Note: the PDK is modified. The flow below ran on IHP SG13G2 with a modified .lib file, in which the cells' delays, pin capacitances and power were randomly rescaled. The results are therefore not those of the original IHP SG13G2. The other PDK files (.lef, .gds, wire RC) are unchanged.

==> src/rtl/jump_lut_loader.sv <==
// Programmable 2^IDX_W-entry branch-target table loaded from a valid/ready byte stream.
// Build option: define JUMP_LUT_BOOT_EN to have reset load the boot target set instead of zeros.
module jump_lut_loader #(
    parameter int IDX_W = 5,
    parameter int TGT_W = 10
) (
    input  logic             Clk,
    input  logic             Reset_n,
    input  logic             Start,
    input  logic             In_valid,
    input  logic [7:0]       In_data,
    output logic             In_ready,
    input  logic [IDX_W-1:0] addr,
    output logic [TGT_W-1:0] Target,
    output logic             Busy,
    output logic             Done,
    output logic             Err
);

    localparam int DEPTH = 1 << IDX_W;
    localparam int CW    = IDX_W + 1;

    typedef enum logic [2:0] {IDLE, HDR, LO, HI, FIN} state_t;

    state_t           state_q;
    logic [CW-1:0]    wp_q;
    logic [CW-1:0]    rem_q;
    logic [7:0]       lo_q;
    logic             err_q;
    logic [TGT_W-1:0] tbl_q [DEPTH];

    logic             accept;
    logic [5:0]       hdr_cnt;
    logic             hdr_bad;
    logic [TGT_W-1:0] entry_d;

    function automatic logic [TGT_W-1:0] reset_val(input int idx);
        case (idx)
`ifdef JUMP_LUT_BOOT_EN
            0:       return TGT_W'(11);
            1:       return TGT_W'(179);
            2:       return TGT_W'(314);
            3:       return TGT_W'(318);
            4:       return TGT_W'(341);
            5:       return TGT_W'(337);
            30:      return TGT_W'(322);
            31:      return TGT_W'(345);
`endif
            default: return '0;
        endcase
    endfunction

    assign Busy     = (state_q == HDR) || (state_q == LO) || (state_q == HI);
    assign In_ready = Busy;
    assign Done     = (state_q == FIN);
    assign Err      = err_q;
    assign Target   = tbl_q[addr];

    assign accept   = In_valid && In_ready;
    assign hdr_cnt  = In_data[5:0];
    assign hdr_bad  = (hdr_cnt == 6'd0) || (int'(hdr_cnt) > DEPTH);
    // High byte contributes only the bits above the low byte; its upper bits are dropped.
    assign entry_d  = {In_data[TGT_W-9:0], lo_q};

    always_ff @(posedge Clk) begin
        if (!Reset_n) begin
            state_q <= IDLE;
            err_q   <= 1'b0;
            wp_q    <= '0;
            rem_q   <= '0;
            lo_q    <= '0;
            for (int i = 0; i < DEPTH; i++) tbl_q[i] <= reset_val(i);
        end else begin
            case (state_q)
                IDLE: begin
                    if (Start) begin
                        state_q <= HDR;
                        err_q   <= 1'b0;
                        wp_q    <= '0;
                    end
                end
                HDR: begin
                    if (accept) begin
                        if (hdr_bad) begin
                            err_q   <= 1'b1;
                            state_q <= IDLE;
                        end else begin
                            rem_q   <= CW'(hdr_cnt);
                            state_q <= LO;
                        end
                    end
                end
                LO: begin
                    if (accept) begin
                        lo_q    <= In_data;
                        state_q <= HI;
                    end
                end
                HI: begin
                    if (accept) begin
                        tbl_q[wp_q[IDX_W-1:0]] <= entry_d;
                        wp_q    <= wp_q + CW'(1);
                        rem_q   <= rem_q - CW'(1);
                        state_q <= (rem_q == CW'(1)) ? FIN : LO;
                    end
                end
                FIN:     state_q <= IDLE;
                default: state_q <= IDLE;
            endcase
        end
    end

endmodule

==> config.mk <==
export PLATFORM = ihp-sg13g2
export DESIGN_NAME = jump_lut_loader
export DESIGN_NICKNAME = d
export VERILOG_FILES = /design/src/rtl/jump_lut_loader.sv
export SDC_FILE = /design/constraint.sdc
export NUM_CORES = 1
export LEC_CHECK = 0
export ABC_AREA = 1
export ABC_CLOCK_PERIOD_IN_PS = 2400
export BUFFER_PORTS_ARGS = -buffer_cell sg13g2_buf_2
export CORE_MARGIN = 22
export CORE_UTILIZATION = 57
export DETAILED_ROUTE_END_ITERATION = 12
export LIB_FILES = /design/modified/sg13g2_stdcell_typ_1p20V_25C.lib
export PLACE_DENSITY = 0.8
export SYNTH_ARGS = -nofsm -noshare
export SYNTH_HDL_FRONTEND = slang
export SYNTH_SLANG_ARGS = --single-unit
==> constraint.sdc <==
create_clock -name Clk -period 2.4 [get_ports Clk]
set_clock_uncertainty 0.15 [all_clocks]
set_input_delay 0.12 -clock Clk [delete_from_list [all_inputs] [get_ports Clk]]
set_output_delay 0.12 -clock Clk [all_outputs]
set_load 0.05 [all_outputs]
==> ihp-sg13g2_excerpts/config.mk <==
# Excerpt of ihp-sg13g2/config.mk
# The design's config.mk overrides what is set with ?=.
export DONT_USE_CELLS += \
sg13g2_lgcp_1 \
sg13g2_sighold \
sg13g2_slgcp_1 \
sg13g2_dfrbp_2
export IO_PLACER_V ?= Metal2
export IO_PLACER_H ?= Metal3
export CORE_MARGIN ?= 17.5
export PLACE_DENSITY ?= 0.65
export MIN_ROUTING_LAYER    ?= Metal2
export MAX_ROUTING_LAYER    ?= Metal5
==> ihp-sg13g2_excerpts/tech.lef <==
# Excerpt of ihp-sg13g2/lef/sg13g2_tech.lef
LAYER Metal2
  TYPE ROUTING ;
  DIRECTION VERTICAL ;
  PITCH 0.48 ;
  WIDTH 0.20 ;
END Metal2
LAYER Metal3
  TYPE ROUTING ;
  DIRECTION HORIZONTAL ;
  PITCH 0.42 ;
  WIDTH 0.20 ;
END Metal3
LAYER Metal4
  TYPE ROUTING ;
  DIRECTION VERTICAL ;
  PITCH 0.48 ;
  WIDTH 0.20 ;
END Metal4
LAYER Metal5
  TYPE ROUTING ;
  DIRECTION HORIZONTAL ;
  PITCH 0.42 ;
  WIDTH 0.20 ;
END Metal5
# Excerpt of ihp-sg13g2/lef/sg13g2_stdcell.lef
SITE CoreSite
  CLASS CORE ;
  SIZE 0.48 BY 3.78 ;
END CoreSite
==> ihp-sg13g2_excerpts/setRC.tcl <==
# Excerpt of ihp-sg13g2/setRC.tcl
# Resistance in kohm and capacitance in pF, per um of wire. Final timing uses extracted values instead.
set_layer_rc -layer Metal2 -resistance 2.53519E-03 -capacitance 1.69121E-04
set_layer_rc -layer Metal3 -resistance 1.54329E-03 -capacitance 1.82832E-04
set_layer_rc -layer Metal4 -resistance 6.31424E-04 -capacitance 1.66454E-04
set_layer_rc -layer Metal5 -resistance 6.84051E-04 -capacitance 8.57431E-05
set_wire_rc -signal -resistance 2.07259E-03 -capacitance 1.73072E-04
set_wire_rc -clock -resistance 2.48603E-03 -capacitance 1.44812E-04
==> ihp-sg13g2_excerpts/modified/cells.lib <==
/* Modified .lib (not the original IHP SG13G2 values) */
/* An excerpt, not the whole library; the values are the modified ones that the flow read. Cells:
   for some kinds of gate, the type with the most instances after synthesis of run 1. It also covers
   part of the worst setup path after layout of run 1. Some of that path's arcs have their delay
   table, with only the index points near the path's slews and loads. Where several tables fit an
   arc's edges, the slowest sets its delay; tables that set no delay on this path are left out.
   Further tables are examples, with their first few index points only. Everything else is left out.
   */
/* /design/modified/sg13g2_stdcell_typ_1p20V_25C.lib (modified) */
library (sg13g2_stdcell_typ_1p20V_25C) {
  delay_model : table_lookup;
  capacitive_load_unit (1,pf);
  leakage_power_unit : "1pW";
  time_unit : "1ns";
  voltage_unit : "1V";
  input_threshold_pct_fall : 50;
  input_threshold_pct_rise : 50;
  nom_voltage : 1.2;
  output_threshold_pct_fall : 50;
  output_threshold_pct_rise : 50;
  slew_lower_threshold_pct_fall : 20;
  slew_lower_threshold_pct_rise : 20;
  slew_upper_threshold_pct_fall : 80;
  slew_upper_threshold_pct_rise : 80;
  power_lut_template (POWER_7x7ds1) {
    variable_1 : input_transition_time;
    variable_2 : total_output_net_capacitance;
  }
  lu_table_template (TIMING_DELAY_7x7ds1) {
    variable_1 : input_net_transition;
    variable_2 : total_output_net_capacitance;
  }
  power_lut_template (passive_POWER_7x1ds1) {
    variable_1 : input_transition_time;
  }
  cell (sg13g2_a21oi_1) {
    area : 9.072;
    cell_leakage_power : 251.849;
    pin (Y) {
      direction : "output";
      function : "!((A1*A2)+B1)";
      max_capacitance : 0.3;
      timing () {
        related_pin : "A2";
        timing_sense : negative_unate;
        timing_type : combinational;
        cell_fall (TIMING_DELAY_7x7ds1) {
          index_1 ("0.0186, 0.0966");
          index_2 ("0.001, 0.0234");
          values ( \
            "0.029734, 0.0940052", \
            "0.0493171, 0.119396" \
          );
        }
      }
    }
    pin (A1) {
      direction : "input";
      capacitance : 0.00280295;
    }
    pin (A2) {
      direction : "input";
      capacitance : 0.00283603;
    }
    pin (B1) {
      direction : "input";
      capacitance : 0.00267681;
    }
  }
  cell (sg13g2_and3_1) {
    area : 12.7008;
    cell_leakage_power : 190.661;
    pin (X) {
      direction : "output";
      function : "(A*B*C)";
      max_capacitance : 0.3;
      timing () {
        related_pin : "A";
        timing_sense : positive_unate;
        timing_type : combinational;
        cell_rise (TIMING_DELAY_7x7ds1) {
          index_1 ("0.0186, 0.0966");
          index_2 ("0.001, 0.0234, 0.039");
          values ( \
            "0.0728193, 0.134061, 0.169672", \
            "0.098577, 0.160233, 0.196076" \
          );
        }
      }
    }
    pin (A) {
      direction : "input";
      capacitance : 0.00233286;
    }
    pin (B) {
      direction : "input";
      capacitance : 0.00231326;
    }
    pin (C) {
      direction : "input";
      capacitance : 0.00232068;
    }
  }
  cell (sg13g2_buf_1) {
    area : 7.2576;
    cell_leakage_power : 248.213;
    pin (X) {
      direction : "output";
      function : "A";
      max_capacitance : 0.3;
      timing () {
        related_pin : "A";
        timing_sense : positive_unate;
        timing_type : combinational;
        cell_rise (TIMING_DELAY_7x7ds1) {
          index_1 ("0.0186, 0.0966, 0.174, 0.3294");
          index_2 ("0.001, 0.0234, 0.039, 0.0648");
          values ( \
            "0.0337966, 0.0784142, 0.108046, 0.156957", \
            "0.0564225, 0.101475, 0.131155, 0.179989", \
            "0.0705758, 0.11613, 0.145753, 0.19467", \
            "0.0903774, 0.137839, 0.167406, 0.216102" \
          );
        }
      }
    }
    pin (A) {
      direction : "input";
      capacitance : 0.00165227;
    }
  }
  cell (sg13g2_buf_2) {
    area : 9.072;
    pin (X) {
      direction : "output";
      function : "A";
      max_capacitance : 0.6;
      timing () {
        related_pin : "A";
        timing_sense : positive_unate;
        timing_type : combinational;
        cell_rise (TIMING_DELAY_7x7ds1) {
          index_1 ("0.0186, 0.0966, 0.174");
          index_2 ("0.001, 0.0468");
          values ( \
            "0.0381264, 0.0858174", \
            "0.0635857, 0.112012", \
            "0.0800584, 0.129492" \
          );
        }
      }
    }
    pin (A) {
      direction : "input";
      capacitance : 0.00191206;
    }
  }
  cell (sg13g2_dfrbpq_1) {
    area : 48.9888;
    cell_leakage_power : 1209.92;
    pin (Q) {
      direction : "output";
      function : "IQ";
      max_capacitance : 0.3;
      timing () {
        related_pin : "CLK";
        timing_sense : non_unate;
        timing_type : rising_edge;
        cell_rise (TIMING_DELAY_7x7ds1) {
          index_1 ("0.0186, 0.0966, 0.174");
          index_2 ("0.001, 0.0234, 0.039");
          values ( \
            "0.101603, 0.144011, 0.172167", \
            "0.126024, 0.168806, 0.197037", \
            "0.142709, 0.185413, 0.213636" \
          );
        }
      }
    }
    pin (CLK) {
      direction : "input";
      capacitance : 0.00191108;
      internal_power () {
        rise_power (passive_POWER_7x1ds1) {
          index_1 ("0.0186, 0.0966");
          values ( \
            "0.00905838, 0.00874161" \
          );
        }
      }
    }
    pin (D) {
      direction : "input";
      capacitance : 0.000979538;
    }
    pin (RESET_B) {
      direction : "input";
      capacitance : 0.0035098;
    }
    ff (IQ,IQN) {
      clear : "RESET_B'";
      clocked_on : "CLK";
      next_state : "D";
    }
  }
  cell (sg13g2_inv_1) {
    area : 5.4432;
    cell_leakage_power : 129.157;
    pin (Y) {
      direction : "output";
      function : "!(A)";
      max_capacitance : 0.3;
      timing () {
        related_pin : "A";
        timing_sense : negative_unate;
        timing_type : combinational;
        cell_rise (TIMING_DELAY_7x7ds1) {
          index_1 ("0.0186, 0.0966, 0.174");
          index_2 ("0.001, 0.0234");
          values ( \
            "0.0215929, 0.0891417", \
            "0.0418251, 0.133748", \
            "0.0519323, 0.169082" \
          );
        }
      }
    }
    pin (A) {
      direction : "input";
      capacitance : 0.00192119;
    }
  }
  cell (sg13g2_nand2_1) {
    area : 7.2576;
    cell_leakage_power : 116.994;
    pin (Y) {
      direction : "output";
      function : "!(A*B)";
      max_capacitance : 0.3;
      timing () {
        related_pin : "A";
        timing_sense : negative_unate;
        timing_type : combinational;
        cell_rise (TIMING_DELAY_7x7ds1) {
          index_1 ("0.0186, 0.0966, 0.174");
          index_2 ("0.001, 0.0234, 0.039");
          values ( \
            "0.0181744, 0.0694882, 0.104077", \
            "0.0349645, 0.10361, 0.139433", \
            "0.0433434, 0.130646, 0.170747" \
          );
        }
        cell_fall (TIMING_DELAY_7x7ds1) {
          index_1 ("0.0186, 0.0966");
          index_2 ("0.001, 0.0234");
          values ( \
            "0.0241194, 0.0993136", \
            "0.042345, 0.132479" \
          );
        }
      }
      timing () {
        related_pin : "B";
        timing_sense : negative_unate;
        timing_type : combinational;
        cell_rise (TIMING_DELAY_7x7ds1) {
          index_1 ("0.0186, 0.0966");
          index_2 ("0.001, 0.0234");
          values ( \
            "0.0211833, 0.0721896", \
            "0.0417893, 0.106778" \
          );
        }
      }
      internal_power () {
        related_pin : "B";
        rise_power (POWER_7x7ds1) {
          index_1 ("0.0186, 0.0966");
          index_2 ("0.001, 0.0234, 0.039");
          values ( \
            "0.00136189, 0.00146489, 0.00144766", \
            "0.00125538, 0.00136985, 0.00137348" \
          );
        }
      }
    }
    pin (A) {
      direction : "input";
      capacitance : 0.00193357;
    }
    pin (B) {
      direction : "input";
      capacitance : 0.00199534;
    }
  }
  cell (sg13g2_nor2_1) {
    area : 7.2576;
    cell_leakage_power : 146.775;
    pin (Y) {
      direction : "output";
      function : "!(A+B)";
      max_capacitance : 0.3;
      timing () {
        related_pin : "A";
        timing_sense : negative_unate;
        timing_type : combinational;
        cell_rise (TIMING_DELAY_7x7ds1) {
          index_1 ("0.0186, 0.0966, 0.174");
          index_2 ("0.001, 0.0234, 0.039");
          values ( \
            "0.0310414, 0.127959, 0.194395", \
            "0.0485518, 0.15099, 0.21765", \
            "0.0580663, 0.171085, 0.238595" \
          );
        }
      }
    }
    pin (A) {
      direction : "input";
      capacitance : 0.00264539;
    }
    pin (B) {
      direction : "input";
      capacitance : 0.00253958;
    }
  }
  cell (sg13g2_o21ai_1) {
    area : 9.072;
    cell_leakage_power : 248.214;
    pin (Y) {
      direction : "output";
      function : "!((A1+A2)*B1)";
      max_capacitance : 0.3;
      timing () {
        related_pin : "B1";
        timing_sense : negative_unate;
        timing_type : combinational;
        when : "(!A1 * A2)";
        cell_rise (TIMING_DELAY_7x7ds1) {
          index_1 ("0.0186, 0.0966, 0.174");
          index_2 ("0.001, 0.0234");
          values ( \
            "0.0199206, 0.0789359", \
            "0.0379939, 0.111915", \
            "0.0475093, 0.139422" \
          );
        }
      }
      internal_power () {
        related_pin : "B1";
        rise_power (POWER_7x7ds1) {
          index_1 ("0.0186, 0.0966, 0.174");
          index_2 ("0.001, 0.0234, 0.039");
          values ( \
            "0.00105295, 0.00137225, 0.00136751", \
            "0.00095759, 0.0012255, 0.00124973", \
            "0.00104978, 0.00113556, 0.00122034" \
          );
        }
      }
    }
    pin (A1) {
      direction : "input";
      capacitance : 0.00279839;
    }
    pin (A2) {
      direction : "input";
      capacitance : 0.0027727;
    }
    pin (B1) {
      direction : "input";
      capacitance : 0.00266399;
    }
  }
  cell (sg13g2_tiehi) {
    area : 7.2576;
    cell_leakage_power : 75.4859;
    pin (L_HI) {
      direction : "output";
      function : "1";
    }
  }
}
# results with the modified .lib
# [Use of the excerpt's cells after synthesis of run 1]
[synth_cells_by_type] cell_type="nand2_1" count=466 total_area_um2=3382.0
[synth_cells_by_type] cell_type="o21ai_1" count=446 total_area_um2=4046.1
[synth_cells_by_type] cell_type="dfrbpq_1" count=343 total_area_um2=16803.2
[synth_cells_by_type] cell_type="a21oi_1" count=223 total_area_um2=2023.1
[synth_cells_by_type] cell_type="inv_1" count=149 total_area_um2=811.0
[synth_cells_by_type] cell_type="buf_1" count=113 total_area_um2=820.1
[synth_cells_by_type] cell_type="nor2_1" count=49 total_area_um2=355.6
[synth_cells_by_type] cell_type="buf_2" count=32 total_area_um2=290.3
[synth_cells_by_type] cell_type="and3_1" count=1 total_area_um2=12.7
[synth_cells_by_type] cell_type="tiehi" count=1 total_area_um2=7.3
[synth_cells_by_type] cell_type="types not in the excerpt (16)" count=327 total_area_um2=3770.3
[synth_cells_by_type] cell_type="total" count=2150 total_area_um2=32321.7

# [Cell delays on the worst setup path of the routed design of run 1]
# Extracted parasitics: loads include the wires, and delays are computed at the effective capacitance, not at the whole load.
[layout_path_start] path_type="in2out" input_arrival_ns=0.1200
[layout_path_arcs] cell_type="buf_2" arc="A -> X" edge_in_out="rise -> rise" wire_delay_in_ns=0.0001 in_slew_ns=0.0001 fanout=8 load_pF=0.0362 cell_delay_ns=0.0682 t_out_ns=0.1882
[layout_path_arcs] cell_type="buf_1" arc="A -> X" edge_in_out="rise -> rise" wire_delay_in_ns=0.0010 in_slew_ns=0.0561 fanout=7 load_pF=0.0347 cell_delay_ns=0.1108 t_out_ns=0.3000
[layout_path_arcs] cell_type="buf_1" arc="A -> X" edge_in_out="rise -> rise" wire_delay_in_ns=0.0004 in_slew_ns=0.0999 fanout=6 load_pF=0.0261 cell_delay_ns=0.1069 t_out_ns=0.4074
[layout_path_arcs] cell_type="buf_1" arc="A -> X" edge_in_out="rise -> rise" wire_delay_in_ns=0.0004 in_slew_ns=0.0767 fanout=8 load_pF=0.0360 cell_delay_ns=0.1192 t_out_ns=0.5269
[layout_path_arcs] cell_type="buf_1" arc="A -> X" edge_in_out="rise -> rise" wire_delay_in_ns=0.0003 in_slew_ns=0.1034 fanout=6 load_pF=0.0230 cell_delay_ns=0.1017 t_out_ns=0.6289
[layout_path_arcs] cell_type="buf_1" arc="A -> X" edge_in_out="rise -> rise" wire_delay_in_ns=0.0002 in_slew_ns=0.0684 fanout=6 load_pF=0.0239 cell_delay_ns=0.0940 t_out_ns=0.7231
[layout_path_arcs] cell_type="buf_1" arc="A -> X" edge_in_out="rise -> rise" wire_delay_in_ns=0.0002 in_slew_ns=0.0706 fanout=6 load_pF=0.0224 cell_delay_ns=0.0917 t_out_ns=0.8150
[layout_path_arcs] cell_type="a21oi_1" arc="A2 -> Y" edge_in_out="rise -> fall" wire_delay_in_ns=0.0002 in_slew_ns=0.0671 fanout=1 load_pF=0.0054 cell_delay_ns=0.0552 t_out_ns=0.8704
[layout_path_arcs] cell_type="o21ai_1" arc="B1 -> Y" edge_in_out="fall -> rise" wire_delay_in_ns=0.0000 in_slew_ns=0.0370 fanout=1 load_pF=0.0035 cell_delay_ns=0.0310 t_out_ns=0.9015
[layout_path_arcs] cell_type="nand3_1" arc="A -> Y" edge_in_out="rise -> fall" wire_delay_in_ns=0.0000 in_slew_ns=0.0547 fanout=1 load_pF=0.0039 cell_delay_ns=0.0591 t_out_ns=0.9606
[layout_path_arcs] cell_type="nand2_1" arc="B -> Y" edge_in_out="fall -> rise" wire_delay_in_ns=0.0000 in_slew_ns=0.0502 fanout=1 load_pF=0.0100 cell_delay_ns=0.0523 t_out_ns=1.0129
[layout_path_arcs] cell_type="nand2_1" arc="B -> Y" edge_in_out="rise -> fall" wire_delay_in_ns=0.0002 in_slew_ns=0.0456 fanout=1 load_pF=0.0105 cell_delay_ns=0.0680 t_out_ns=1.0810
[layout_path_arcs] cell_type="nand2_1" arc="A -> Y" edge_in_out="fall -> rise" wire_delay_in_ns=0.0002 in_slew_ns=0.0569 fanout=1 load_pF=0.0033 cell_delay_ns=0.0325 t_out_ns=1.1137
[layout_path_arcs] cell_type="nand2_1" arc="A -> Y" edge_in_out="rise -> fall" wire_delay_in_ns=0.0000 in_slew_ns=0.0281 fanout=1 load_pF=0.0082 cell_delay_ns=0.0509 t_out_ns=1.1646
[layout_path_arcs] cell_type="buf_2" arc="A -> X" edge_in_out="fall -> fall" wire_delay_in_ns=0.0002 in_slew_ns=0.0460 fanout=1 load_pF=0.0542 cell_delay_ns=0.0973 t_out_ns=1.2621
[layout_path_end] arrival_time_ns=1.2632 required_ns=2.1300 path_slack_ns=0.8668

# results with the modified .lib
==> results of run 1 <==
## cell type report
type	instances	area, sq um
Fill cell	2755	18800
Clock buffer	57	2390
Tie cell	343	2490
Inverter	180	1050
Clock inverter	1	5.44
Multi-Input combinational cell	1414	12100
Sequential cell	343	16800
Timing Repair Buffer	263	2080
## state kept, by name (all words and copies together) (netlist names)
| signal | count |
|---|---|
| rem_q | 6 |
| state_q | 3 |
| lo_q | 8 |
| wp_q | 5 |
| Err | 1 |
| tbl_q | 320 |
## cells in the mapped netlist
cell type  number
nand2_1       466
o21ai_1       446
dfrbpq_1      343
a21oi_1       223
inv_1         149
buf_1         113
nand2_2        73
nand3_1        61
nor2_1         49
buf_4          37
buf_2          32
nand2b_1       31
buf_8          30
inv_2          27
nor2_2         27
nor3_1         20
nor2b_1        10
inv_4           4
nand3b_1        2
a21o_1          1
a221oi_1        1
a22oi_1         1
and3_1          1
nand4_1         1
nor3_2          1
tiehi           1
## path summary, 6_finish.rpt
check,start,slack [ps],end
max reg2reg,state_q[1],1070,tbl_q[1][9]
max,addr[2],870,Target[9]
min reg2reg,tbl_q[1][2],30,tbl_q[1][2]
min,tbl_q[1][2],30,tbl_q[1][2]
## stage by stage
stage / total power (uW) / setup WS (ps) / cell area (sq um)
after floorplan: 7030 / 1310 / 34800
after detailed placement: 7320 / 897 / 34300
after CTS: 10500 / 874 / 36900
final: 10500 / 867 / 36900
after global placement: 7290 / 915 / 34300
after global routing: 10900 / 727 / 36900
## worst register-to-register path, delay by kind of cell (launching register included)
kind	cells	stage delay (ps)
AO/OA/AOI/OAI	1	40
AND/OR/NAND/NOR	8	760
flip-flops	1	130
buffers and inverters	3	160
## layout by cell type (no fill, tap or decap), types with 2 or more instances in the layout
cell type and n:
o21ai_1 446, dfrbpq_1 343, nor2_2 27, nand2b_1 31
buf_16 48, inv_2 27, nand3b_1 2, buf_8 9
nor2b_1 10, a21oi_1 223, nor2_1 49, inv_1 150
buf_2 32, dlygate4sd3_1 12, inv_4 4, nor3_1 20
nand2_2 73, tiehi 343, nand2_1 466, buf_1 219
nand3_1 61
## where the power goes
part	switching, uW	internal [uW]
sequential	23.3	6440
combinational	687	171
clock	1340	1870
## per-layer routing
layer / track usage / vias to the layer above / routed length, um
Metal5: 0 / - / 38
Metal4: 0.00510 / 4 / 4080
Metal3: 0.173 / 639 / 29800
Metal2: 0.271 / 7185 / 33400
Metal1: - / 7787 / -
## logic make-up (layout without fill, tap and decap cells)
logic type,after synthesis,count (layout),synth area share
DFF,343,343,0.520
buffers and inverters,392,501,0.105
other,1,343,0.000225
AOI/OAI and AO/OA,672,672,0.189
and+or+nand+nor,742,742,0.186
==> run metrics, run 1 <==
post-synth top area cell dfrbpq_1; PwrDens 285 nW/um^2; largest net degree at the start of global routing 9; CTS Root Cell buf_8; residual overflow from global routing 0; CTS Buf Count 52; area delta synth->final 14.2%; hold path cells 2; drt pass-1 iters 4; nets 2614; min cycle time layout 1530 ps; GP Congestion 0.519; fmax 652 MHz; Initial Util 0.580; WL/cell 25.9 um; Crit path max-delay family buffers and inverters; worst slew pin tran 299 ps; CTS tree done; Crit Path Max Fanout 8; Seq/Total Area, Yosys 0.520; max-fanout violation count 0; CP dominant cell by count buf_1; worst skew pair latency 190 ps; Vias 15600; relative slew slack 0.881; Hold Worst Slack 31.1 ps; RSZ-0062 raised after global routing false; VDD IR max 6.47 mV; Core Box Area 55700 sq um; TNS Setup 0 ps; I/O pin total 31; share of layout cells above drive strength 1 0.0850; Die X 282 um; max_cap viols 0; Mapped Area 32300 sq um; critical path depth in cells 15; Post-Syn Instances 2150; Final Hold Vio Count 0; die footprint 79600 sq um; Setup crit start kind primary input; Clock transition at path regs 20 ps; Hold-fix buffers, CTS 12; Worst Reg2Reg Path Length in Cells 12; Residual DRC 0; GRT Util Overall 0.110; worst path arrival time 1260 ps; Synth Register Bits 343; Cell Rows 62; share of the synthesized area in the top cell type 0.520; Post-CTS Setup Bufs 0; first-pass GRT wire length 105000 um; Worst Hold Class register to register; vias in the first global route 15500; synthesized area per cell 15.0 sq um; critical setup path kind primary input to output pin; CTS sink count 343; CP Cell Sequence buf_2 > buf_1 > buf_1 > buf_1 > buf_1 > buf_1 > buf_1 > a21oi_1 > o21ai_1 > nand3_1 > nand2_1 > nand2_1 > nand2_1 > nand2_1 > buf_2; Util after Layout 0.663; H-tree Lvls 3; DR iter-0 viols 1058; Tcrit/Tclk final 0.639; Placed Instances 2531; fin. max-slew vios 0; initial antenna violation count 0; IO buf count 30; drt via density 6.00; status completed; Slowest-stage cell, CP buf_1; final setup violating endpoints 0; Worst path max stage delay 120 ps; Chip Height 282 um; WL final 67400 um; CP bufs+invs 8; antenna-violating nets left 0; Crit. End Element output pin; final non-filler cell total 2601; static leakage 2.13 uW; Tapcells 0; Area contributors post-synth dfrbpq_1, o21ai_1, nand2_1, a21oi_1, buf_1; Max clock buf depth 3; Unique masters post-synth 26; DPL Wire Length 51400 um; Worst EP required 2130 ps; post-cts gate resize count 0; Syn. warnings 1; antenna diode count 0
Note: power is estimated with default switching activity, not from simulation.
==> inputs of run 2 (changes only) <==
ABC_CLOCK_PERIOD_IN_PS = 1600   (was 2400)
clock period = 1.6 ns   (was 2.4 ns; I/O delays follow)
# results with the modified .lib
==> run metrics, run 2 (synthesized netlist as in run 1, its figures left out) <==
status completed; vias in the first global route 15500; PwrDens 428 nW/um^2; relative slew slack 0.870; residual overflow from global routing 0; Setup crit start kind primary input; IO buf count 30; Worst EP required 1370 ps; largest net degree at the start of global routing 9; fill cell instance count of the final layout 2764; drt via density 5.97; min cycle time layout 1320 ps; Worst R2R Start state_q[1]; Tcrit/Tclk final 0.825; Initial Util 0.580; GRT Util Overall 0.109; Worst Reg2Reg Path Length in Cells 11; WL final 67200 um; area delta synth->final 14.5%; fin. max-slew vios 0; CTS sink count 343; CTS Buf Count 52; Die X 282 um; Chip Height 282 um; final setup violating endpoints 0; max-fanout violation count 0; R2R setup slack 300 ps; DR iter-0 viols 917; commonest cells after routing, fill and taps aside nand2_1, o21ai_1, dfrbpq_1, tiehi, a21oi_1; Crit. End Element output pin; DPL Wire Length 51100 um; Worst Hold Class register to register; RSZ-0062 raised after global routing false; worst skew pair latency 190 ps; Residual DRC 0; Max clock buf depth 3; antenna-violating nets left 0; Largest register FFs 320; Crit Path Max Fanout 8; worst slew pin tran 325 ps; Cell Rows 62; Final Hold Vio Count 0; static leakage 2.13 uW; GP Congestion 0.494; Vias 15600; TNS Setup 0 ps; commonest non-fill, non-tap cell in the layout nand2_1; CTS tree done; Top reg by flops tbl_q; drt pass-1 iters 5; Core Box Area 55700 sq um; CTS Root Cell buf_8; WL/cell 25.7 um; I/O pin total 31; VDD IR max 9.66 mV; Hold EP tbl_q[14][8]; nets 2625; worst path arrival time 1090 ps; hold path cells 2; Critical R2R Capture tbl_q[27][8]; Tapcells 0; first-pass GRT wire length 105000 um; H-tree Lvls 3; Top Registers tbl_q (320), lo_q (8), rem_q (6); max_cap viols 0; critical setup path kind primary input to output pin; Clock transition at path regs 20 ps; fmax 758 MHz; share of layout cells above drive strength 1 0.0877; initial antenna violation count 0; Hold Worst Slack 28.2 ps; die footprint 79600 sq um; Worst Hold Launch tbl_q[14][8]; antenna diode count 0
## run 2: cell types whose count changed in the layout (fill, tap and decap cells not counted)
cell,delta
buf_1,+3
buf_2,+8
## run 2: power breakdown
group	total (uW)	switching (uW)	internal, uW
combinational	1280	1020	262
sequential	9700	36.4	9660
clock	4850	2040	2810
total	15800	3100	12700
## run 2: worst max-delay path: stages
cell and delay [ps]:
buf_2 90, inv_1 130, buf_1 140, buf_1 90, nand2b_1 50, nand3_1 30, nand3_1 100, nand2_1 80
nor2b_1 140, nor2_1 60, buf_2 90
## run 2: stage by stage
step	util	cell area (sq um)	setup slack, ps	std cells	total power, uW
after floorplan	-	34800	590	2492	10600
after global placement	0.618	34400	296	2542	10900
after detailed placement	0.618	34400	268	2542	11000
after CTS	0.665	37000	265	2612	15800
after global routing	0.665	37000	160	2612	16300
final	0.665	37000	280	2612	15800
## run 2: layout make-up
| type | count | area [sq um] | share of cell area |
|---|---|---|---|
| Tie cell | 343 | 2490 | 0.0673 |
| Timing Repair Buffer | 274 | 2170 | 0.0586 |
| Clock buffer | 57 | 2390 | 0.0646 |
| Multi-Input combinational cell | 1414 | 12100 | 0.327 |
| Sequential cell | 343 | 16800 | 0.454 |
| Inverter | 180 | 1050 | 0.0284 |
| Clock inverter | 1 | 5.44 | 0.000147 |
## run 2: worst max path at each step
stage	from	end	cells after the start
after detailed placement	addr[2]	Target[4]	13
after CTS	addr[2]	Target[4]	13
after floorplan	addr[2]	Target[3]	10
after global routing	addr[2]	Target[4]	13
final	addr[2]	Target[2]	11
after global placement	addr[2]	Target[8]	12
## run 2: metal layers
layer | vias to the layer above | share of wire | GRT usage | wire, um
Metal2 | 7218 | 0.51 | 0.273 | 34500
Metal5 | - | 0.0014 | 0 | 94
Metal1 | 7804 | - | - | -
Metal4 | 10 | 0.051 | 0.00381 | 3450
Metal3 | 563 | 0.43 | 0.170 | 29100
## run 2: timing repair
action	4_1_cts	5_1_grt
hold buffers	12	0
setup buffers	0	0
gates resized for setup	0	0
endpoints found under the hold margin	21	0
